This design was run with a modified .lib file in place of the original IHP SG13G2 PDK's. Gate delays, capacitances and power were changed (see the excerpt below), so these are not the results of the original IHP SG13G2. The PDK's .lef, .gds and wire RC files are unchanged.

--- config.mk ---
export PLATFORM = ihp-sg13g2
export DESIGN_NAME = ram_arbiter_flat
export DESIGN_NICKNAME = d
export VERILOG_FILES = /design/src/rtl/ram_arbiter_if.sv /design/src/rtl/ram_arbiter.sv /design/src/flat_wrapper.sv
export SDC_FILE = /design/constraint.sdc
export NUM_CORES = 1
export LEC_CHECK = 0
export BUFFER_PORTS_ARGS = -buffer_cell sg13g2_buf_4
export CORE_UTILIZATION = 50
export CTS_BUF_LIST = sg13g2_buf_4
export CTS_CLUSTER_SIZE = 4
export DETAILED_ROUTE_END_ITERATION = 8
export GPL_TIMING_DRIVEN = 0
export LIB_FILES = /design/modified/sg13g2_stdcell_typ_1p20V_25C.lib
export PLACE_DENSITY = 0.79
export SLEW_MARGIN = 15
export SYNTH_ARGS = -nofsm -noshare
export SYNTH_HDL_FRONTEND = slang
export SYNTH_SLANG_ARGS = --single-unit
--- constraint.sdc ---
create_clock -name clk -period 1.8 [get_ports clk]
set_clock_uncertainty 0.05 [all_clocks]
set_input_delay 0.09 -clock clk [delete_from_list [all_inputs] [get_ports clk]]
set_output_delay 0.09 -clock clk [all_outputs]
set_load 0.01 [all_outputs]
--- src/rtl/ram_arbiter_if.sv ---
// Requester-side bus of the RAM arbiter: one instance per CPU port
// (instruction fetch or load/store). The requester drives the master
// modport; the arbiter uses the slave modport.
interface ram_arbiter_if #(
   parameter int ADDR_WIDTH = 8,
   parameter int DATA_WIDTH = 8
);
   logic                  req;
   logic                  we;
   logic [ADDR_WIDTH-1:0] addr;
   logic [DATA_WIDTH-1:0] wdata;
   logic                  gnt;
   logic                  rvalid;
   logic [DATA_WIDTH-1:0] rdata;

   modport master (
      output req, we, addr, wdata,
      input  gnt, rvalid, rdata
   );

   modport slave (
      input  req, we, addr, wdata,
      output gnt, rvalid, rdata
   );
endinterface

--- src/rtl/ram_arbiter.sv ---
// Two-requester arbiter and sequencer for a single-port synchronous RAM
// with a one-cycle registered read. Port A is instruction fetch, port B is
// load/store. One access is granted at a time; reads return data to the
// owner two cycles after the grant with a one-cycle rvalid pulse.
//
// Build option: define RAM_ARB_FIXED_PRIO_EN to make port A win every tie;
// by default ties alternate round-robin using the last granted port.
module ram_arbiter #(
   parameter int ADDR_WIDTH = 8,
   parameter int DATA_WIDTH = 8
) (
   input  logic                  clk,
   input  logic                  rst,
   ram_arbiter_if.slave          a,
   ram_arbiter_if.slave          b,
   output logic                  ram_we,
   output logic [ADDR_WIDTH-1:0] ram_addr,
   output logic [DATA_WIDTH-1:0] ram_wdata,
   input  logic [DATA_WIDTH-1:0] ram_rdata,
   output logic                  busy
);

   localparam logic [1:0] ST_IDLE    = 2'd0;
   localparam logic [1:0] ST_RD_WAIT = 2'd1;
   localparam logic [1:0] ST_RD_RESP = 2'd2;

   localparam logic OWNER_A = 1'b0;
   localparam logic OWNER_B = 1'b1;

   logic [1:0]            state_q,      state_d;
   logic                  owner_q,      owner_d;
   logic                  last_owner_q, last_owner_d;
   logic [ADDR_WIDTH-1:0] addr_hold_q,  addr_hold_d;
   logic [DATA_WIDTH-1:0] wdata_hold_q, wdata_hold_d;
   logic [DATA_WIDTH-1:0] a_rdata_q,    a_rdata_d;
   logic [DATA_WIDTH-1:0] b_rdata_q,    b_rdata_d;

   logic                  can_grant;
   logic                  tie_pick_a;
   logic                  a_win;
   logic                  b_win;
   logic                  grant;
   logic                  win_we;
   logic [ADDR_WIDTH-1:0] win_addr;
   logic [DATA_WIDTH-1:0] win_wdata;

`ifdef RAM_ARB_FIXED_PRIO_EN
   assign tie_pick_a = 1'b1;
`else
   assign tie_pick_a = (last_owner_q == OWNER_B);
`endif

   // Combinational grant decision and winner's request mux.
   always_comb begin
      // Grants are suppressed while reset is held so no gnt or ram_we
      // can leak out of an asserted reset.
      can_grant = rst && ((state_q == ST_IDLE) || (state_q == ST_RD_RESP));
      a_win     = can_grant && a.req && (!b.req || tie_pick_a);
      b_win     = can_grant && b.req && (!a.req || !tie_pick_a);
      grant     = a_win || b_win;
      win_we    = b_win ? b.we    : a.we;
      win_addr  = b_win ? b.addr  : a.addr;
      win_wdata = b_win ? b.wdata : a.wdata;
   end

   // Next-state logic: sequencing, ownership and read-data capture.
   always_comb begin
      // NOTE: every signal assigned here gets a default first, so no path
      // leaves it unassigned and no latch is inferred.
      state_d      = ST_IDLE;
      owner_d      = owner_q;
      last_owner_d = last_owner_q;
      addr_hold_d  = addr_hold_q;
      wdata_hold_d = wdata_hold_q;
      a_rdata_d    = a_rdata_q;
      b_rdata_d    = b_rdata_q;

      if (grant) begin
         state_d      = win_we ? ST_IDLE : ST_RD_WAIT;
         owner_d      = b_win ? OWNER_B : OWNER_A;
         last_owner_d = b_win ? OWNER_B : OWNER_A;
         addr_hold_d  = win_addr;
         wdata_hold_d = win_wdata;
      end else if (state_q == ST_RD_WAIT) begin
         state_d = ST_RD_RESP;
      end

      // The RAM presents read data in the cycle after the read grant.
      if (state_q == ST_RD_WAIT) begin
         if (owner_q == OWNER_B) begin
            b_rdata_d = ram_rdata;
         end else begin
            a_rdata_d = ram_rdata;
         end
      end
   end

   // State registers with asynchronous active-low reset.
   always_ff @(posedge clk or negedge rst) begin
      if (!rst) begin
         state_q      <= ST_IDLE;
         owner_q      <= OWNER_A;
         last_owner_q <= OWNER_B;
         addr_hold_q  <= '0;
         wdata_hold_q <= '0;
         a_rdata_q    <= '0;
         b_rdata_q    <= '0;
      end else begin
         // NOTE: non-blocking assignments so every flop samples the values
         // from before this edge, independent of statement order.
         state_q      <= state_d;
         owner_q      <= owner_d;
         last_owner_q <= last_owner_d;
         addr_hold_q  <= addr_hold_d;
         wdata_hold_q <= wdata_hold_d;
         a_rdata_q    <= a_rdata_d;
         b_rdata_q    <= b_rdata_d;
      end
   end

   // Requester responses: gnt is combinational, rvalid follows RD_RESP.
   assign a.gnt    = a_win;
   assign b.gnt    = b_win;
   assign a.rvalid = (state_q == ST_RD_RESP) && (owner_q == OWNER_A);
   assign b.rvalid = (state_q == ST_RD_RESP) && (owner_q == OWNER_B);
   assign a.rdata  = a_rdata_q;
   assign b.rdata  = b_rdata_q;

   // RAM side: driven from the winner in the grant cycle, otherwise the
   // address and data hold their last values and write enable is low.
   assign ram_we    = grant && win_we;
   assign ram_addr  = grant ? win_addr  : addr_hold_q;
   assign ram_wdata = grant ? win_wdata : wdata_hold_q;
   assign busy      = (state_q != ST_IDLE);

endmodule

--- src/flat_wrapper.sv ---
// flat-port wrapper written by rule: the top's interface ports become plain ports
module ram_arbiter_flat 
#(
   parameter int ADDR_WIDTH = 8,
   parameter int DATA_WIDTH = 8
)
  (clk, rst, ram_we, ram_addr, ram_wdata, ram_rdata, busy, a_req, a_we, a_addr, a_wdata, a_gnt, a_rvalid, a_rdata, b_req, b_we, b_addr, b_wdata, b_gnt, b_rvalid, b_rdata);
  ram_arbiter_if #(.ADDR_WIDTH(ADDR_WIDTH), .DATA_WIDTH(DATA_WIDTH)) a_i ();
  ram_arbiter_if #(.ADDR_WIDTH(ADDR_WIDTH), .DATA_WIDTH(DATA_WIDTH)) b_i ();
  input  logic clk;
  input  logic rst;
  output logic ram_we;
  output logic [ADDR_WIDTH-1:0] ram_addr;
  output logic [DATA_WIDTH-1:0] ram_wdata;
  input  logic [DATA_WIDTH-1:0] ram_rdata;
  output logic busy;
  input wire logic [$bits(a_i.req)-1:0] a_req;
  input wire logic [$bits(a_i.we)-1:0] a_we;
  input wire logic [$bits(a_i.addr)-1:0] a_addr;
  input wire logic [$bits(a_i.wdata)-1:0] a_wdata;
  output wire logic [$bits(a_i.gnt)-1:0] a_gnt;
  output wire logic [$bits(a_i.rvalid)-1:0] a_rvalid;
  output wire logic [$bits(a_i.rdata)-1:0] a_rdata;
  input wire logic [$bits(b_i.req)-1:0] b_req;
  input wire logic [$bits(b_i.we)-1:0] b_we;
  input wire logic [$bits(b_i.addr)-1:0] b_addr;
  input wire logic [$bits(b_i.wdata)-1:0] b_wdata;
  output wire logic [$bits(b_i.gnt)-1:0] b_gnt;
  output wire logic [$bits(b_i.rvalid)-1:0] b_rvalid;
  output wire logic [$bits(b_i.rdata)-1:0] b_rdata;
  assign a_i.req = a_req;
  assign a_i.we = a_we;
  assign a_i.addr = a_addr;
  assign a_i.wdata = a_wdata;
  assign a_gnt = a_i.gnt;
  assign a_rvalid = a_i.rvalid;
  assign a_rdata = a_i.rdata;
  assign b_i.req = b_req;
  assign b_i.we = b_we;
  assign b_i.addr = b_addr;
  assign b_i.wdata = b_wdata;
  assign b_gnt = b_i.gnt;
  assign b_rvalid = b_i.rvalid;
  assign b_rdata = b_i.rdata;
  ram_arbiter #(.ADDR_WIDTH(ADDR_WIDTH), .DATA_WIDTH(DATA_WIDTH)) u_core (.clk(clk), .rst(rst), .a(a_i), .b(b_i), .ram_we(ram_we), .ram_addr(ram_addr), .ram_wdata(ram_wdata), .ram_rdata(ram_rdata), .busy(busy));
endmodule
--- ihp-sg13g2_excerpts/config.mk ---
# Some lines of ihp-sg13g2/config.mk
# A value set with ?= is a default, which the design's own settings replace.
export DONT_USE_CELLS += \
sg13g2_lgcp_1 \
sg13g2_sighold \
sg13g2_slgcp_1 \
sg13g2_dfrbp_2
export IO_PLACER_V ?= Metal2
export IO_PLACER_H ?= Metal3
export CORE_MARGIN ?= 17.5
export PLACE_DENSITY ?= 0.65
export MIN_ROUTING_LAYER    ?= Metal2
export MAX_ROUTING_LAYER    ?= Metal5
--- ihp-sg13g2_excerpts/tech.lef ---
# Some lines of ihp-sg13g2/lef/sg13g2_tech.lef
LAYER Metal2
  TYPE ROUTING ;
  DIRECTION VERTICAL ;
  PITCH 0.48 ;
  WIDTH 0.20 ;
END Metal2
LAYER Metal3
  TYPE ROUTING ;
  DIRECTION HORIZONTAL ;
  PITCH 0.42 ;
  WIDTH 0.20 ;
END Metal3
LAYER Metal4
  TYPE ROUTING ;
  DIRECTION VERTICAL ;
  PITCH 0.48 ;
  WIDTH 0.20 ;
END Metal4
LAYER Metal5
  TYPE ROUTING ;
  DIRECTION HORIZONTAL ;
  PITCH 0.42 ;
  WIDTH 0.20 ;
END Metal5
# Some lines of ihp-sg13g2/lef/sg13g2_stdcell.lef
SITE CoreSite
  CLASS CORE ;
  SIZE 0.48 BY 3.78 ;
END CoreSite
--- ihp-sg13g2_excerpts/setRC.tcl ---
# Some lines of ihp-sg13g2/setRC.tcl
# kohm/um and pF/um, for estimates until the routed wires are extracted.
set_layer_rc -layer Metal2 -resistance 2.53519E-03 -capacitance 1.69121E-04
set_layer_rc -layer Metal3 -resistance 1.54329E-03 -capacitance 1.82832E-04
set_layer_rc -layer Metal4 -resistance 6.31424E-04 -capacitance 1.66454E-04
set_layer_rc -layer Metal5 -resistance 6.84051E-04 -capacitance 8.57431E-05
set_wire_rc -signal -resistance 2.07259E-03 -capacitance 1.73072E-04
set_wire_rc -clock -resistance 2.48603E-03 -capacitance 1.44812E-04
--- ihp-sg13g2_excerpts/modified/cells.lib ---
/* modified .lib: these are not the original PDK's values */
/* An excerpt, not the whole library; the values are the modified ones that the flow read. It holds,
   for a selection of cell families, the type with the most instances after synthesis (run 1). Some
   cells of the worst setup path after layout (run 1) are included. Some of that path's arcs have
   their delay table, with only the index points near the path's slews and loads. Where several
   tables fit an arc's edges, the slowest sets its delay; tables that set no delay on this path are
   left out. Further tables are examples, with their first few index points only. Everything else is
   left out. */
/* /design/modified/sg13g2_stdcell_typ_1p20V_25C.lib (modified) */
library (sg13g2_stdcell_typ_1p20V_25C) {
  delay_model : table_lookup;
  capacitive_load_unit (1,pf);
  leakage_power_unit : "1pW";
  time_unit : "1ns";
  voltage_unit : "1V";
  nom_voltage : 1.2;
  power_lut_template (POWER_7x7ds1) {
    variable_1 : input_transition_time;
    variable_2 : total_output_net_capacitance;
  }
  lu_table_template (TIMING_DELAY_7x7ds1) {
    variable_1 : input_net_transition;
    variable_2 : total_output_net_capacitance;
  }
  power_lut_template (passive_POWER_7x1ds1) {
    variable_1 : input_transition_time;
  }
  cell (sg13g2_a221oi_1) {
    area : 14.5152;
    cell_leakage_power : 138.913;
    pin (Y) {
      direction : "output";
      function : "!((A1*A2)+(B1*B2)+C1)";
      internal_power () {
        related_pin : "C1";
        rise_power (POWER_7x7ds1) {
          index_1 ("0.0186, 0.0966");
          index_2 ("0.001, 0.0234");
          values ( \
            "0.00512199, 0.00555144", \
            "0.00492507, 0.00522299" \
          );
        }
      }
    }
    pin (A1) {
      direction : "input";
      capacitance : 0.00278856;
      rise_capacitance : 0.00276477;
      fall_capacitance : 0.00281234;
    }
    pin (A2) {
      direction : "input";
      capacitance : 0.00282232;
      rise_capacitance : 0.00286771;
      fall_capacitance : 0.00277694;
    }
    pin (B1) {
      direction : "input";
      capacitance : 0.00274906;
      rise_capacitance : 0.00274124;
      fall_capacitance : 0.00275688;
    }
    pin (B2) {
      direction : "input";
      capacitance : 0.00283935;
      rise_capacitance : 0.00290013;
      fall_capacitance : 0.00277858;
    }
    pin (C1) {
      direction : "input";
      capacitance : 0.00268455;
      rise_capacitance : 0.00275737;
      fall_capacitance : 0.00261172;
    }
  }
  cell (sg13g2_a22oi_1) {
    area : 10.8486;
    pin (Y) {
      direction : "output";
      function : "!((A1*A2)+(B1*B2))";
      timing () {
        related_pin : "A2";
        timing_sense : negative_unate;
        timing_type : combinational;
        when : "(A1 * B1)";
        cell_rise (TIMING_DELAY_7x7ds1) {
          index_1 ("0.0186, 0.0966, 0.174");
          index_2 ("0.001, 0.0234, 0.039");
          values ( \
            "0.0595497, 0.186405, 0.273193", \
            "0.0886941, 0.219172, 0.306497", \
            "0.106939, 0.246679, 0.334651" \
          );
        }
      }
    }
    pin (A1) {
      direction : "input";
      capacitance : 0.00291739;
      rise_capacitance : 0.00289574;
      fall_capacitance : 0.00293905;
    }
    pin (A2) {
      direction : "input";
      capacitance : 0.00290995;
      rise_capacitance : 0.00295824;
      fall_capacitance : 0.00286167;
    }
    pin (B1) {
      direction : "input";
      capacitance : 0.0028556;
      rise_capacitance : 0.00298455;
      fall_capacitance : 0.00272666;
    }
    pin (B2) {
      direction : "input";
      capacitance : 0.00283447;
      rise_capacitance : 0.00289406;
      fall_capacitance : 0.00277488;
    }
  }
  cell (sg13g2_and2_1) {
    area : 9.072;
    cell_leakage_power : 83.9421;
    pin (X) {
      direction : "output";
      function : "(A*B)";
      timing () {
        related_pin : "A";
        timing_sense : positive_unate;
        timing_type : combinational;
        cell_rise (TIMING_DELAY_7x7ds1) {
          index_1 ("0.0186, 0.0966");
          index_2 ("0.001, 0.0234");
          values ( \
            "0.053038, 0.108066", \
            "0.0787898, 0.134596" \
          );
        }
      }
    }
    pin (A) {
      direction : "input";
      capacitance : 0.00231373;
      rise_capacitance : 0.00231538;
      fall_capacitance : 0.00231207;
    }
    pin (B) {
      direction : "input";
      capacitance : 0.00230787;
      rise_capacitance : 0.00235644;
      fall_capacitance : 0.00225929;
    }
  }
  cell (sg13g2_buf_2) {
    area : 9.072;
    cell_leakage_power : 105.296;
    pin (X) {
      direction : "output";
      function : "A";
    }
    pin (A) {
      direction : "input";
      capacitance : 0.00209541;
      rise_capacitance : 0.0021304;
      fall_capacitance : 0.00206042;
    }
  }
  cell (sg13g2_buf_4) {
    area : 14.5152;
    pin (X) {
      direction : "output";
      function : "A";
      timing () {
        related_pin : "A";
        timing_sense : positive_unate;
        timing_type : combinational;
        cell_rise (TIMING_DELAY_7x7ds1) {
          index_1 ("0.0186, 0.0966, 0.174");
          index_2 ("0.001, 0.0936");
          values ( \
            "0.0680282, 0.140613", \
            "0.10806, 0.18178", \
            "0.136386, 0.212481" \
          );
        }
        cell_fall (TIMING_DELAY_7x7ds1) {
          index_1 ("0.0966, 0.174, 0.3294");
          index_2 ("0.001, 0.0936, 0.156");
          values ( \
            "0.0958513, 0.158453, 0.1926", \
            "0.119544, 0.184148, 0.218265", \
            "0.153258, 0.222513, 0.256747" \
          );
        }
      }
    }
    pin (A) {
      direction : "input";
      capacitance : 0.00296172;
      rise_capacitance : 0.00308736;
      fall_capacitance : 0.00283609;
    }
  }
  cell (sg13g2_dfrbpq_1) {
    area : 48.9888;
    cell_leakage_power : 398.202;
    pin (Q) {
      direction : "output";
      function : "IQ";
      timing () {
        related_pin : "CLK";
        timing_sense : non_unate;
        timing_type : rising_edge;
        cell_rise (TIMING_DELAY_7x7ds1) {
          index_1 ("0.0186, 0.0966");
          index_2 ("0.001, 0.0234, 0.039");
          values ( \
            "0.175069, 0.248143, 0.296657", \
            "0.217149, 0.290866, 0.33951" \
          );
        }
      }
    }
    pin (CLK) {
      direction : "input";
      capacitance : 0.00240962;
      rise_capacitance : 0.00258333;
      fall_capacitance : 0.00220696;
      internal_power () {
        rise_power (passive_POWER_7x1ds1) {
          index_1 ("0.0186, 0.0966");
          values ( \
            "0.0114887, 0.0110869" \
          );
        }
      }
    }
    pin (D) {
      direction : "input";
      capacitance : 0.00123507;
      rise_capacitance : 0.00122629;
      fall_capacitance : 0.00124386;
    }
    pin (RESET_B) {
      direction : "input";
      capacitance : 0.00442539;
      rise_capacitance : 0.00443403;
      fall_capacitance : 0.00441819;
    }
    ff (IQ,IQN) {
      clear : "RESET_B'";
      clocked_on : "CLK";
      next_state : "D";
    }
  }
  cell (sg13g2_inv_1) {
    area : 5.4432;
    cell_leakage_power : 36.5419;
    pin (Y) {
      direction : "output";
      function : "!(A)";
      timing () {
        related_pin : "A";
        timing_sense : negative_unate;
        timing_type : combinational;
        cell_rise (TIMING_DELAY_7x7ds1) {
          index_1 ("0.0186, 0.0966");
          index_2 ("0.001, 0.0234");
          values ( \
            "0.0197421, 0.081501", \
            "0.0382401, 0.122284" \
          );
        }
      }
    }
    pin (A) {
      direction : "input";
      capacitance : 0.00286745;
      rise_capacitance : 0.0029192;
      fall_capacitance : 0.00281571;
    }
  }
  cell (sg13g2_mux2_1) {
    area : 18.144;
    cell_leakage_power : 224.168;
    pin (X) {
      direction : "output";
      function : "(!S*A0)+(S*A1)";
      timing () {
        related_pin : "A0";
        timing_sense : positive_unate;
        timing_type : combinational;
        cell_rise (TIMING_DELAY_7x7ds1) {
          index_1 ("0.0186, 0.0966, 0.174");
          index_2 ("0.001, 0.0234, 0.039");
          values ( \
            "0.0824283, 0.156109, 0.202423", \
            "0.119481, 0.193509, 0.239924", \
            "0.144695, 0.219655, 0.266219" \
          );
        }
      }
      internal_power () {
        related_pin : "S";
        rise_power (POWER_7x7ds1) {
          index_1 ("0.0186, 0.0966");
          index_2 ("0.001, 0.0234");
          values ( \
            "0.00925831, 0.00964652", \
            "0.00916514, 0.00953366" \
          );
        }
      }
    }
    pin (A0) {
      direction : "input";
      capacitance : 0.00236347;
      rise_capacitance : 0.00239956;
      fall_capacitance : 0.00232737;
    }
    pin (A1) {
      direction : "input";
      capacitance : 0.00245192;
      rise_capacitance : 0.00248787;
      fall_capacitance : 0.00241597;
    }
    pin (S) {
      direction : "input";
      capacitance : 0.00429276;
      rise_capacitance : 0.0043321;
      fall_capacitance : 0.00425343;
    }
  }
  cell (sg13g2_nand2_2) {
    area : 10.8864;
    cell_leakage_power : 115.628;
    pin (Y) {
      direction : "output";
      function : "!(A*B)";
      timing () {
        related_pin : "A";
        timing_sense : negative_unate;
        timing_type : combinational;
        cell_fall (TIMING_DELAY_7x7ds1) {
          index_1 ("0.0186, 0.0966");
          index_2 ("0.001, 0.0468, 0.078");
          values ( \
            "0.039973, 0.185021, 0.280778", \
            "0.0700764, 0.244634, 0.341555" \
          );
        }
      }
    }
    pin (A) {
      direction : "input";
      capacitance : 0.00464104;
      rise_capacitance : 0.0047179;
      fall_capacitance : 0.00456419;
    }
    pin (B) {
      direction : "input";
      capacitance : 0.0047419;
      rise_capacitance : 0.00494042;
      fall_capacitance : 0.00454338;
    }
  }
  cell (sg13g2_nor2b_2) {
    area : 12.7008;
    pin (Y) {
      direction : "output";
      function : "!(A+!B_N)";
      timing () {
        related_pin : "B_N";
        timing_sense : positive_unate;
        timing_type : combinational;
        cell_rise (TIMING_DELAY_7x7ds1) {
          index_1 ("0.0186, 0.0966, 0.174");
          index_2 ("0.001, 0.0468, 0.078");
          values ( \
            "0.0730583, 0.199003, 0.282515", \
            "0.108423, 0.234478, 0.318255", \
            "0.131902, 0.258694, 0.342439" \
          );
        }
      }
    }
    pin (A) {
      direction : "input";
      capacitance : 0.00459404;
      rise_capacitance : 0.00472066;
      fall_capacitance : 0.00446742;
    }
    pin (B_N) {
      direction : "input";
      capacitance : 0.00217118;
      rise_capacitance : 0.00220727;
      fall_capacitance : 0.0021351;
    }
  }
  cell (sg13g2_nor3_1) {
    area : 9.072;
    cell_leakage_power : 87.4774;
    pin (Y) {
      direction : "output";
      function : "!(A+B+C)";
    }
    pin (A) {
      direction : "input";
      capacitance : 0.00243889;
      rise_capacitance : 0.00240581;
      fall_capacitance : 0.00247197;
    }
    pin (B) {
      direction : "input";
      capacitance : 0.00244803;
      rise_capacitance : 0.00244025;
      fall_capacitance : 0.00245582;
    }
    pin (C) {
      direction : "input";
      capacitance : 0.002348;
      rise_capacitance : 0.00241071;
      fall_capacitance : 0.00228529;
    }
  }
  cell (sg13g2_o21ai_1) {
    area : 9.072;
    cell_leakage_power : 129.173;
    pin (Y) {
      direction : "output";
      function : "!((A1+A2)*B1)";
      timing () {
        related_pin : "A1";
        timing_sense : negative_unate;
        timing_type : combinational;
        cell_rise (TIMING_DELAY_7x7ds1) {
          index_1 ("0.0186, 0.0966");
          index_2 ("0.001, 0.0234");
          values ( \
            "0.0815466, 0.272825", \
            "0.116325, 0.312359" \
          );
        }
      }
    }
    pin (A1) {
      direction : "input";
      capacitance : 0.00262981;
      rise_capacitance : 0.00270206;
      fall_capacitance : 0.00255756;
    }
    pin (A2) {
      direction : "input";
      capacitance : 0.00260567;
      rise_capacitance : 0.00275148;
      fall_capacitance : 0.00245985;
    }
    pin (B1) {
      direction : "input";
      capacitance : 0.00250351;
      rise_capacitance : 0.0025737;
      fall_capacitance : 0.00243332;
    }
  }
  cell (sg13g2_or2_2) {
    area : 10.8864;
    cell_leakage_power : 100.871;
    pin (X) {
      direction : "output";
      function : "(A+B)";
      timing () {
        related_pin : "A";
        timing_sense : positive_unate;
        timing_type : combinational;
        cell_rise (TIMING_DELAY_7x7ds1) {
          index_1 ("0.0186, 0.0966, 0.174");
          index_2 ("0.001, 0.0468, 0.078");
          values ( \
            "0.061917, 0.128514, 0.169112", \
            "0.100553, 0.167865, 0.208447", \
            "0.126947, 0.196251, 0.236767" \
          );
        }
      }
    }
    pin (A) {
      direction : "input";
      capacitance : 0.00211224;
      rise_capacitance : 0.00210216;
      fall_capacitance : 0.00212233;
    }
    pin (B) {
      direction : "input";
      capacitance : 0.00196392;
      rise_capacitance : 0.00200899;
      fall_capacitance : 0.00191885;
    }
  }
}
Results with the modified .lib:
* Word-level counts from Yosys, hierarchy flattened *
Index checks and enable logic that the tools add are counted.

operators by class
  mux-type cells = 9
  reductions and logical operators = 19
  equal/unequal tests = 2
  bitwise operators = 1

operators with widths
  cell                                                                   count
  8-bit 2-to-1 mux                                                       4
  1-bit logical AND                                                      8
  1-bit logical OR                                                       4
  2-bit 2-to-1 mux                                                       2
  2-bit AND reduction                                                    2
  1-bit zero test                                                        3
  1-bit 2-to-1 mux                                                       3
  2-bit by 1-bit equality test with 1-bit output, second input constant  1
  2-bit equality test, second input constant                             1
  2-bit zero test                                                        1
  2-bit nonzero test                                                     1
  1-bit inverter                                                         1

word-level totals
  bits of input ports = 46
  word-level logic and storage cells = 38
  register bits = 36

* Logic depth before layout (Yosys ltp) *
Gate-level depths: netlist (run 1).

  word-level depth = 8
  gate-level depth with buffers = 5
  depth with buffers taken out = 3

* Least setup slack after synthesis (run 1) *
No wires, ideal clock.

  kind = reg2reg
  start = register u_core.state_q[0]
  end = register u_core.addr_hold_q[4]
  buffers on the path = 2
  period minus slack after synthesis = 0.970 ns
  slack = 0.830 ns
  required time = 1.580 ns
  stages on the path, launching flop included = 6
  library setup time = 0.170 ns
  arrival = 0.750 ns
  cells stage by stage = dfrbpq_1 > nand2b_1 > buf_1 > buf_2 > a221oi_1 > a22oi_1

on the way
  cells in the longest elaborated chain, start to end = 7
  elaborated cells on any way between the ends = 11

ends and longest elaborated chain
  element                                                        line                                  RTL
  start: declaration                                             ram_arbiter.sv:30                     logic [1:0] state_q, state_d;
  start signal: assignment                                       ram_arbiter.sv:111                    state_q <= state_d;
  2-bit equality test / 2-bit zero test (equally long branches)  ram_arbiter.sv:57                     can_grant = rst && ((state_q == ST_IDLE) || (state_q == ST_RD_RESP));
  1-bit logical OR (*)                                           ram_arbiter.sv:57
  1-bit logical AND (*)                                          ram_arbiter.sv:57
  1-bit logical AND, on equally long branches (2 in a row)       ram_arbiter.sv:59, ram_arbiter.sv:58
  8-bit 2-to-1 mux / 1-bit logical OR (equally long branches)    ram_arbiter.sv:62, ram_arbiter.sv:60
  8-bit 2-to-1 mux (*)                                           n/a
  named net ram_addr[4]                                          flat_wrapper.sv:13                    output logic [ADDR_WIDTH-1:0] ram_addr;
  end signal: assignment                                         ram_arbiter.sv:114                    addr_hold_q <= addr_hold_d;
  end: declaration                                               ram_arbiter.sv:33                     logic [ADDR_WIDTH-1:0] addr_hold_q, addr_hold_d;

The timed path passes the listed nets; every way through them passes the cells marked *.
A chain may end at the register's enable or synchronous reset.

* Final worst setup path (run 1) *
  start = input rst
  end = output ram_wdata[1]

on the way
  cells in the longest elaborated chain, start to end = 5
  elaborated cells on any way between the ends = 8

ends and longest elaborated chain
  element                                                      line                                  RTL
  start: declaration                                           flat_wrapper.sv:11                    input logic rst;
  1-bit logical AND (*)                                        ram_arbiter.sv:57
  1-bit logical AND, on equally long branches (2 in a row)     ram_arbiter.sv:59, ram_arbiter.sv:58
  8-bit 2-to-1 mux / 1-bit logical OR (equally long branches)  ram_arbiter.sv:63, ram_arbiter.sv:60
  8-bit 2-to-1 mux (*)                                         n/a
  end: declaration                                             flat_wrapper.sv:14                    output logic [DATA_WIDTH-1:0] ram_wdata;

Mark *: on every way between the ends. The rest lies on a longest branch, timed or not.

* Cells and area after synthesis (run 1), for the excerpt's cell types *
instances and area
  library cell      count  area (sq um)
  dfrbpq_1          36     1763.6
  inv_1             20     108.9
  and2_1            18     163.3
  o21ai_1           17     154.2
  mux2_1            16     290.3
  a221oi_1          16     232.2
  a22oi_1           16     173.6
  buf_2             8      72.6
  buf_4             4      58.1
  nor3_1            3      27.2
  nor2b_2           2      25.4
  nand2_2           2      21.8
  or2_2             1      10.9
  other types (10)  13     130.6
  total             172    3232.7

* Cell delays on the worst setup path of the routed design (run 1) *
Loads are pin plus wire capacitance. Wire resistance can move a delay away from a plain table lookup.

start of the path
  kind = in2out
  arrival at the input port = 0.0900 ns

arc by arc
  library cell  arc     transitions  wire delay to the input (ns)  slew at the input (ns)  fanout  load capacitance (pF)  cell delay (ns)  output arrival (ns)
  buf_4         A->X    rise->rise   0.0000                        0.0001                  2       0.0102                 0.0657           0.1557
  buf_1         A->X    rise->rise   0.0001                        0.0256                  7       0.0425                 0.1643           0.3202
  buf_2         A->X    rise->rise   0.0010                        0.1710                  8       0.0383                 0.1686           0.4898
  nor2b_2       B_N->Y  rise->rise   0.0002                        0.0857                  3       0.0143                 0.1399           0.6299
  nand2_2       A->Y    rise->fall   0.0001                        0.0781                  3       0.0166                 0.1200           0.7501
  buf_1         A->X    fall->fall   0.0001                        0.0977                  8       0.0390                 0.1700           0.9203
  buf_4         A->X    fall->fall   0.0002                        0.1210                  3       0.0177                 0.1146           1.0350
  buf_1         A->X    fall->fall   0.0002                        0.0301                  8       0.0397                 0.1429           1.1781
  a22oi_1       A2->Y   fall->rise   0.0007                        0.1225                  2       0.0090                 0.1428           1.3216
  buf_4         A->X    rise->rise   0.0001                        0.1122                  1       0.0163                 0.1260           1.4476

at the end point
  arrival = 1.4480 ns
  required time = 1.6600 ns
  slack = 0.2120 ns

Results with the modified .lib:
==> qor.csv, run 1 <==
stage,metric,value,unit
run_status,status,completed,
cells_and_area,final non-filler cell total,286,
sta,pins over their fanout limit,0,
clocking,insertion delay to the later sink of the worst-skew pair,0.20,ns
power_and_ir_drop,Pleak,92.94,nW
detailed_routing,Starting DRT DRC Count,114,
cells_and_area,fin area,4725,um^2
logic_synthesis,"Distinct cells, synth",23,
job,max-cap violations,0,
detailed_routing,"wirelength, routed",7921,um
power_and_ir_drop,Design Power,2.552,mW
floorplan,Well Taps,0,
sta,setup TNS,0,ns
detailed_routing,Metal2 wire length,3956,um
logic_synthesis,Synth Instances,172,
sta,Hold WS,0.03392,ns
detailed_routing,via count,1661,
setup_path,Crit path largest cell delay,0.17,ns
clocking,Num CTS Buffers,9,
floorplan,Die ar.,13320,um^2
sta,Max transition margin,91.32,%
global_routing,largest net degree at the start of global routing,9,
cells_and_area,final net count,330,
logic_synthesis,Mapped Avg Cell Area,18.80,um^2
global_routing,antenna violations before repair,0,
min_path,Hold Path Class,in -> reg,
setup_path,startpoint class of the critical path,input port,
setup_path,Worst Path Required,1.66,ns
cells_and_area,Area Growth Syn to Fin,46.13,%
sta,Fmax,629.7,MHz
floorplan,I/O pins,84,
logic_synthesis,XOR/XNOR Fraction of Synth Area,0,%
power_and_ir_drop,peak supply drop,0.003487,V
sta,max-slew violations,0,
clocking,CTS tree,done,
clocking,post-CTS setup buffers,0,
sta,Final Hold Viols,0,
global_routing,grt total ovfl,0,
detailed_routing,Routed Metal4 length,231,um
sta,clock period minus final worst setup slack,1.588,ns
placed_design,DP HPWL,6432,um
cells_and_area,fraction of layout cells with a size suffix above 1,38.81,%
logic_synthesis,post-synthesis compound-gate area fraction,18.39,%
detailed_routing,DRC violations left,0,
cells_and_area,"commonest non-fill, non-tap cell in the layout",buf_4,
detailed_routing,TritonRoute pass-1 iters,4,
cells_and_area,number of diodes,0,
detailed_routing,DR WL Metal3,3733,um
logic_synthesis,"Seq/Total Area, Yosys",54.56,%
sta,RSZ-0062 raised after global routing,false,
logic_synthesis,Simple-Gate Fraction of Synth Area,10.22,%
detailed_routing,Antenna Nets Post-Route,0,
logic_synthesis,Synthesized Nets,218,
logic_synthesis,Yosys reg bits,36,
clocking,post_cts resized,0,
placed_design,Setup WS pre-CTS,0.1412,ns
clocking,clock slew at reported path FFs,0.04,ns
detailed_routing,WL/cell,27.70,um
setup_path,CP endpoint kind,output pin,
cells_and_area,fill count,260,
placed_design,DP Area,4569,um^2
global_routing,GRT Total Usage,8.488,%
clocking,# hold bufs at CTS,0,
setup_path,CP max-delay cell,buf_2,
placed_design,number of port buffers,83,
logic_synthesis,largest family of logic cells by synthesized area,compound AO/OA/AOI/OAI gates,
setup_path,"Buf+Inv Stages, Crit Path",7,
clocking,H-tree levels,3,
placed_design,GPL Wtd Cong,0.5486,
clocking,clk root buf,buf_4,
setup_path,CP Cell Sequence,"buf_4, buf_1, buf_2, nor2b_2, nand2_2, buf_1, buf_4, buf_1, a22oi_1, buf_4",
power_and_ir_drop,Pwr Density,540.1,nW/um^2
detailed_routing,Via-to-Cell Ratio,5.808,
logic_synthesis,proportion of synthesized area in mux cells,8.980,%
placed_design,DP Cell Count,273,
global_routing,first-pass GRT wire length,12360,um
cells_and_area,"Core Util, Final",78.43,%
clocking,clk sinks,36,
sta,fin crit share,88.22,%
setup_path,Crit path max-delay family,buffers and inverters,
setup_path,maximum fanout along the worst path,8,
setup_path,Crit Path Category,in -> out,
floorplan,Die Wd,115.4,um
floorplan,Initial Util,53.67,%
cells_and_area,most frequent cells in the layout,"buf_4, dfrbpq_1, inv_1",
clocking,Longest Clk Path Bufs,2,
floorplan,DIE HEIGHT,115.4,um
floorplan,Core Region,6024,um^2
floorplan,# rows,20,
setup_path,arrival time worst endpoint,1.45,ns
sta,final worst slack,0.2120,ns
logic_synthesis,YS warnings,1,
logic_synthesis,Post-Syn Area,3233,um^2
sta,worst slew pin tran,0.2175,ns
sta,final setup violation count,0,
global_routing,vias in the first global route,1797,
-- layout make-up --
cell class / count / area [um^2] / share of cell area (%)
inverters: 20 / 108.9 / 2.304
multi-input cells: 102 / 1216 / 25.73
clock inverters: 4 / 21.77 / 0.4608
plain buffers: 14 / 145.2 / 3.072
clock buffers: 9 / 130.6 / 2.765
flip-flops and latches: 36 / 1764 / 37.33
repair buffers: 101 / 1339 / 28.34
-- state kept, by name, indices dropped and copies added (netlist names) --
signal	flops
u_core.last_owner_q	1
u_core.b.rdata	8
u_core.owner_q	1
u_core.wdata_hold_q	8
u_core.state_q	2
u_core.a.rdata	8
u_core.addr_hold_q	8
-- cell usage after synthesis --
library cell | instances | area [um^2]
a21oi_1 | 1 | 9.072
or2_2 | 1 | 10.89
nor2b_2 | 2 | 25.40
dfrbpq_1 | 36 | 1764
a21o_1 | 2 | 25.40
a221oi_1 | 16 | 232.2
nand3b_1 | 1 | 12.70
buf_2 | 8 | 72.58
nor2_1 | 1 | 7.258
o21ai_1 | 17 | 154.2
nand2_2 | 2 | 21.77
and2_1 | 18 | 163.3
mux2_1 | 16 | 290.3
buf_4 | 4 | 58.06
or2_1 | 1 | 9.072
and4_1 | 1 | 14.52
inv_1 | 20 | 108.9
nand4_1 | 1 | 10.89
nor3_1 | 3 | 27.22
buf_1 | 2 | 14.52
nand2b_1 | 2 | 18.14
nor2b_1 | 1 | 9.072
a22oi_1 | 16 | 173.6
-- kinds of logic (layout without fill, tap and decap cells) --
family                 Yosys count  after routing
AO/OA/AOI/OAI                   52             52
flip-flops                      36             36
AND/OR/NAND/NOR                 34             34
buffers and inverters           34            148
multiplexers                    16             16
-- power breakdown --
part	switching [mW]	internal, mW	total [mW]
Combinational	0.237	0.451	0.687
Sequential	0.0602	1.41	1.47
Clock	0.176	0.222	0.398
-- final timing paths --
check,start,end,slack (ns),cells past startpoint
max in group asynchronous,rst,u_core.a.rdata[4]$_DFFE_PN0P_,1.08,4
max,rst,ram_wdata[1],0.21,10
min reg2reg,u_core.state_q[1]$_DFF_PN0_,u_core.state_q[1]$_DFF_PN0_,0.25,1
min in group asynchronous,rst,u_core.addr_hold_q[5]$_DFF_PN0_,0.22,2
max reg2reg,u_core.state_q[0]$_DFF_PN0_,u_core.wdata_hold_q[1]$_DFF_PN0_,0.48,7
min,ram_rdata[5],u_core.b.rdata[5]$_DFFE_PN0P_,0.03,2
-- per-layer routing --
| metal | share of wire [%] | vias to the layer above | GRT usage [%] |
|---|---|---|---|
| Metal4 | 2.9 | 0 | 0 |
| Metal2 | 50 | 747 | 21.22 |
| Metal1 | - | 870 | - |
| Metal5 | 0 | - | 0 |
| Metal3 | 47 | 44 | 13.68 |
No activity file was read; power rests on OpenSTA's default activity.
==> run 2: changes to the inputs <==
Settings changed: HOLD_SLACK_MARGIN set to 0.05.
Results with the modified .lib:
==> qor.csv, run 2 (same netlist as run 1, synthesis figures left out) <==
stage,metric,value,unit,change
min_path,worst hold path depth,3,,was 2
cells_and_area,register area,1764,um^2,unchanged
floorplan,Initial Util,53.67,%,unchanged
setup_path,CP endpoint kind,output pin,,unchanged
setup_path,R2R Setup Slk,0.37,ns,was 0.48 ns
sta,final setup violation count,0,,unchanged
sta,Max transition margin,91.00,%,was 91.32%
floorplan,# rows,20,,unchanged
placed_design,DP HPWL,6432,um,unchanged
global_routing,grt total ovfl,0,,unchanged
power_and_ir_drop,Design Power,2.607,mW,was 2.552 mW
cells_and_area,final net count,354,,was 330
detailed_routing,Antenna Nets Post-Route,0,,unchanged
sta,fin crit share,94.17,%,was 88.22%
sta,max-slew violations,0,,unchanged
detailed_routing,TritonRoute pass-1 iters,4,,unchanged
clocking,CTS tree,done,,unchanged
min_path,hold path start,a_we,,was ram_rdata[5]
min_path,WHS Endpoint,u_core.state_q[0]$_DFF_PN0_,,was u_core.b.rdata[5]$_DFFE_PN0P_
cells_and_area,Area Growth Syn to Fin,58.19,%,was 46.13%
sta,setup TNS,0,ns,unchanged
detailed_routing,Starting DRT DRC Count,124,,was 114
detailed_routing,WL/cell,28.83,um,was 27.70 um
setup_path,startpoint class of the critical path,flip-flop,,was input port
setup_path,Crit Path Category,reg -> out,,was in -> out
run_status,status,completed,,unchanged
floorplan,Die Wd,115.4,um,unchanged
floorplan,Core Region,6024,um^2,unchanged
floorplan,Well Taps,0,,unchanged
clocking,insertion delay to the later sink of the worst-skew pair,0.20,ns,about the same
cells_and_area,fraction of layout cells with a size suffix above 1,35.48,%,was 38.81%
floorplan,Die ar.,13320,um^2,unchanged
power_and_ir_drop,Pleak,80.37,nW,was 92.94 nW
clocking,Num CTS Buffers,9,,unchanged
detailed_routing,via count,1853,,"was 1,661"
placed_design,Setup WS pre-CTS,0.1412,ns,unchanged
cells_and_area,Multi-input gate area,1216,um^2,unchanged
sta,Final Hold Viols,0,,unchanged
clocking,clock slew at reported path FFs,0.04,ns,about the same
setup_path,end of the worst register-to-register path,u_core.wdata_hold_q[0]$_DFF_PN0_,,was u_core.wdata_hold_q[1]$_DFF_PN0_
global_routing,antenna violations before repair,0,,unchanged
global_routing,first-pass GRT wire length,13730,um,"was 12,360 um"
sta,clock period minus final worst setup slack,1.695,ns,was 1.588 ns
cells_and_area,"commonest non-fill, non-tap cell in the layout",buf_4,,unchanged
sta,pins over their fanout limit,0,,unchanged
sta,Fmax,589.9,MHz,was 629.7 MHz
sta,RSZ-0062 raised after global routing,false,,unchanged
clocking,clk sinks,36,,unchanged
floorplan,I/O pins,84,,unchanged
clocking,clk root buf,buf_4,,unchanged
sta,final worst slack,0.1049,ns,was 0.2120 ns
setup_path,Worst Reg2Reg Path Length in Cells,7,,unchanged
setup_path,FF-to-FF Start,u_core.state_q[0]$_DFF_PN0_,,unchanged
global_routing,vias in the first global route,1891,,"was 1,797"
min_path,Hold Path Class,in -> reg,,unchanged
detailed_routing,Via-to-Cell Ratio,5.977,,was 5.808
power_and_ir_drop,Pwr Density,509.7,nW/um^2,was 540.1 nW/um^2
cells_and_area,number of diodes,0,,unchanged
setup_path,Worst Path Required,1.66,ns,about the same
placed_design,GPL Wtd Cong,0.5486,,unchanged
detailed_routing,"wirelength, routed",8936,um,was 7921 um
cells_and_area,most frequent cells in the layout,"buf_4, dfrbpq_1, inv_1, dlygate4sd3_1, buf_1",,"was buf_4, dfrbpq_1, inv_1"
sta,worst slew pin tran,0.2257,ns,was 0.2175 ns
floorplan,DIE HEIGHT,115.4,um,unchanged
global_routing,GRT Total Usage,9.406,%,was 8.488%
cells_and_area,fill count,210,,was 260
placed_design,number of port buffers,83,,unchanged
setup_path,maximum fanout along the worst path,8,,unchanged
setup_path,arrival time worst endpoint,1.56,ns,was 1.45 ns
clocking,Longest Clk Path Bufs,2,,unchanged
clocking,H-tree levels,3,,unchanged
detailed_routing,DRC violations left,0,,unchanged
global_routing,largest net degree at the start of global routing,9,,unchanged
power_and_ir_drop,peak supply drop,0.002682,V,was 0.003487 V
job,max-cap violations,0,,unchanged
-- run 2: worst max-delay path by stage --
stage          slack (ns)                         from                         endpoint
2_1_floorplan        0.83  u_core.state_q[0]$_DFF_PN0_  u_core.addr_hold_q[4]$_DFF_PN0_
5_1_grt             0.001  u_core.state_q[0]$_DFF_PN0_                     ram_wdata[0]
4_1_cts              0.14                          rst                     ram_wdata[3]
6_report             0.10  u_core.state_q[0]$_DFF_PN0_                     ram_wdata[0]
3_5_place_dp         0.14                          rst                     ram_wdata[6]
3_3_place_gp         0.53                          rst                     ram_wdata[2]
-- run 2: routing by layer --
layer,global-route usage (%),routed length (um),part of all wire [%]
Metal3,13.94,3903,44
Metal2,25.04,4437,50
Metal5,0,0,0
Metal4,0.1050,595,6.7
-- run 2: where the power goes --
| part | total (mW) | internal (mW) | switching [mW] |
|---|---|---|---|
| Sequential | 1.47 | 1.41 | 0.0666 |
| Clock | 0.395 | 0.222 | 0.173 |
| Combinational | 0.739 | 0.483 | 0.256 |
| Total | 2.61 | 2.11 | 0.495 |
-- run 2: layout make-up --
class / count / area share (%)
flip-flops and latches: 36 / 34.48
repair buffers: 125 / 33.81
multi-input cells: 102 / 23.77
plain buffers: 14 / 2.838
clock buffers: 9 / 2.554
inverters: 20 / 2.128
clock inverters: 4 / 0.4257
-- run 2: per-stage QoR --
stage | cells | hold slack [ns] | util (%) | cell area, um^2
finish | 310 | 0.08552 | 84.91 | 5115
CTS | 310 | 0.07015 | 84.88 | 5113
global route | 310 | 0.07512 | 84.91 | 5115
global placement | 255 | 0.2372 | 73.67 | 4438
floorplan | 172 | 0.1486 | - | 3233
detailed placement | 273 | 0.2441 | 75.84 | 4569
-- run 2: timing repair --
action	in CTS	in global routing
setup buffers	0	0
endpoints found under the hold margin	32	0
hold buffers	24	0
endpoints found under the setup margin	0	2
resized for setup	0	1
-- run 2: critical path, cell delays in order (launching register included) --
cell and delay [ns]:
dfrbpq_1 0.26, nand3b_1 0.15, buf_4 0.10, buf_1 0.16, buf_4 0.14, buf_1 0.16, o21ai_1 0.12, a22oi_1 0.13
buf_4 0.13
==> run 3: changes to the inputs <==
--- a/constraint.sdc
+++ b/constraint.sdc
@@ -4,2 +4,2 @@
 set_output_delay 0.09 -clock clk [all_outputs]
-set_load 0.01 [all_outputs]
+set_load 0.1 [all_outputs]
Results with the modified .lib:
==> qor.csv, run 3 (same netlist as run 1, synthesis figures left out) <==
stage,metric,value,unit,change
detailed_routing,Antenna Nets Post-Route,0,,unchanged
placed_design,number of port buffers,83,,unchanged
cells_and_area,Area Growth Syn to Fin,58.59,%,was 58.19%
sta,final setup violation count,0,,unchanged
power_and_ir_drop,Sequential Power Share,44.1,%,was 56.5%
power_and_ir_drop,Int Power,2.136,mW,was 2.112 mW
sta,Max transition margin,91.01,%,was 91.00%
power_and_ir_drop,Comb pwr share,44.1,%,was 28.3%
setup_path,Worst Path Required,1.66,ns,about the same
power_and_ir_drop,Clock Power Share,11.9,%,was 15.2%
detailed_routing,WL/cell,28.84,um,was 28.83 um
global_routing,grt total ovfl,0,,unchanged
cells_and_area,number of diodes,0,,unchanged
detailed_routing,Via-to-Cell Ratio,5.977,,unchanged
detailed_routing,"wirelength, routed",8939,um,was 8936 um
sta,setup TNS,0,ns,unchanged
sta,max-slew violations,0,,unchanged
detailed_routing,Starting DRT DRC Count,109,,was 124
setup_path,maximum fanout along the worst path,8,,unchanged
power_and_ir_drop,NetSw,1.207,mW,was 0.4952 mW
setup_path,CP Cell Sequence,"nand3b_1, buf_4, buf_2, buf_4, buf_1, o21ai_1, a22oi_1, buf_4",,"was nand3b_1, buf_4, buf_1, buf_4, buf_1, o21ai_1, a22oi_1, buf_4"
sta,pins over their fanout limit,0,,unchanged
clocking,clock slew at reported path FFs,0.04,ns,about the same
cells_and_area,"commonest non-fill, non-tap cell in the layout",buf_4,,unchanged
detailed_routing,TritonRoute pass-1 iters,4,,unchanged
cells_and_area,most frequent cells in the layout,"buf_4, dfrbpq_1, inv_1, dlygate4sd3_1, and2_1",,"was buf_4, dfrbpq_1, inv_1, dlygate4sd3_1, buf_1"
floorplan,Initial Util,53.67,%,unchanged
global_routing,first-pass GRT wire length,13730,um,unchanged
floorplan,Core Region,6024,um^2,unchanged
clocking,clk root buf,buf_4,,unchanged
floorplan,I/O pins,84,,unchanged
clocking,post-CTS setup buffers,0,,unchanged
detailed_routing,via count,1853,,unchanged
setup_path,arrival time worst endpoint,1.53,ns,was 1.56 ns
sta,Final Hold Viols,0,,unchanged
setup_path,CP endpoint kind,output pin,,unchanged
run_status,status,completed,,unchanged
power_and_ir_drop,switching share of power,36.10,%,was 18.99%
global_routing,GRT Total Usage,9.406,%,unchanged
sta,clock period minus final worst setup slack,1.669,ns,was 1.695 ns
setup_path,Crit Path Category,reg -> out,,unchanged
clocking,insertion delay to the later sink of the worst-skew pair,0.20,ns,about the same
placed_design,DP HPWL,6432,um,unchanged
clocking,Longest Clk Path Bufs,2,,unchanged
cells_and_area,Multi-input gate area,1216,um^2,unchanged
floorplan,DIE HEIGHT,115.4,um,unchanged
setup_path,Crit path top cell by count,buf_4,,unchanged
clocking,CTS tree,done,,unchanged
global_routing,vias in the first global route,1891,,unchanged
power_and_ir_drop,Pwr Density,652.0,nW/um^2,was 509.7 nW/um^2
floorplan,# rows,20,,unchanged
clocking,H-tree levels,3,,unchanged
sta,Fmax,599.2,MHz,was 589.9 MHz
setup_path,startpoint class of the critical path,flip-flop,,unchanged
placed_design,GPL Wtd Cong,0.5486,,unchanged
power_and_ir_drop,Pleak,80.64,nW,was 80.37 nW
clocking,clk sinks,36,,unchanged
setup_path,"Buf+Inv Stages, Crit Path",5,,unchanged
sta,RSZ-0062 raised after global routing,false,,unchanged
floorplan,Die Wd,115.4,um,unchanged
cells_and_area,final net count,354,,unchanged
clocking,Num CTS Buffers,9,,unchanged
detailed_routing,DRC violations left,0,,unchanged
floorplan,Die ar.,13320,um^2,unchanged
setup_path,CP max-delay cell,dfrbpq_1,,unchanged
cells_and_area,fill count,205,,was 210
cells_and_area,register area,1764,um^2,unchanged
setup_path,Crit path largest cell delay,0.26,ns,about the same
power_and_ir_drop,peak supply drop,0.003586,V,was 0.002682 V
setup_path,Crit path max-delay family,buffers and inverters,,unchanged
min_path,Hold Path Class,in -> reg,,unchanged
cells_and_area,fraction of layout cells with a size suffix above 1,36.13,%,was 35.48%
sta,worst slew pin tran,0.2253,ns,was 0.2257 ns
sta,fin crit share,92.71,%,was 94.17%
job,max-cap violations,0,,unchanged
sta,Hold WS,0.08786,ns,was 0.08552 ns
floorplan,Well Taps,0,,unchanged
global_routing,antenna violations before repair,0,,unchanged
global_routing,largest net degree at the start of global routing,9,,unchanged
[run 3: changes by cell type in the layout (fill, tap and decap cells not counted)]
cell and change:
buf_4 -1, buf_1 -2, buf_8 +1, buf_2 +2
[run 3: power groups by stage]
stage / sequential, mW / combinational [mW] / clock, mW
after floorplan: 1.98 / 0.470 / 0
after global placement: 1.47 / 1.40 / 0
after detailed placement: 1.48 / 1.42 / 0
after CTS: 1.47 / 1.46 / 0.408
after global routing: 1.49 / 1.52 / 0.437
final: 1.47 / 1.47 / 0.396
[run 3: path summary, 6_finish.rpt]
check / startpoint / endpoint / slack, ns / cells past startpoint
min: a_we / u_core.state_q[0]$_DFF_PN0_ / 0.09 / 3
max: u_core.state_q[0]$_DFF_PN0_ / ram_addr[6] / 0.13 / 8
min in group asynchronous: rst / u_core.addr_hold_q[5]$_DFF_PN0_ / 0.22 / 2
max in group asynchronous: rst / u_core.b.rdata[2]$_DFFE_PN0P_ / 1.07 / 4
max reg2reg: u_core.state_q[0]$_DFF_PN0_ / u_core.wdata_hold_q[0]$_DFF_PN0_ / 0.42 / 7
min reg2reg: u_core.state_q[1]$_DFF_PN0_ / u_core.state_q[1]$_DFF_PN0_ / 0.25 / 1
[run 3: timing repair]
| action | in CTS | in global routing |
|---|---|---|
| endpoints found under the hold margin | 32 | 0 |
| setup endpoints to repair | 0 | 8 |
| hold buffers | 24 | 0 |
| gates resized for setup | 0 | 4 |
[run 3: cell type report]
| type | instances | share of cell area [%] |
|---|---|---|
| sequential | 36 | 34.39 |
| multi-input combinational | 102 | 23.71 |
| clock buffer | 9 | 2.548 |
| timing repair buffer | 125 | 33.97 |
| buffer | 14 | 2.831 |
| inverter | 20 | 2.123 |
| clock inverter | 4 | 0.4246 |
[run 3: worst reg2reg max path, stage delays in order (launching register included)]
cell and delay, ns:
dfrbpq_1 0.26, nand3b_1 0.15, buf_4 0.10, buf_2 0.12, buf_4 0.12, buf_1 0.15, o21ai_1 0.12, a22oi_1 0.15
[run 3: per-stage QoR]
stage / worst slack [ns] / utilization, % / instance area [um^2] / power, mW / instances
after global routing: 0.01902 / 85.12 / 5127 / 3.452 / 310
final: 0.1312 / 85.12 / 5127 / 3.343 / 310
after floorplan: 0.03915 / - / 3233 / 2.451 / 172
after CTS: 0.07482 / 84.88 / 5113 / 3.339 / 310
after detailed placement: 0.08011 / 75.84 / 4569 / 2.900 / 273
after global placement: 0.4604 / 73.67 / 4438 / 2.873 / 255
[run 3: routing by layer]
layer	share of wire [%]	track usage [%]	vias up	wire length (um)
Metal3	44	13.94	88	3923
Metal1	-	-	919	-
Metal4	6.2	0.1050	0	556
Metal5	0	0	-	0
Metal2	50	25.04	846	4459
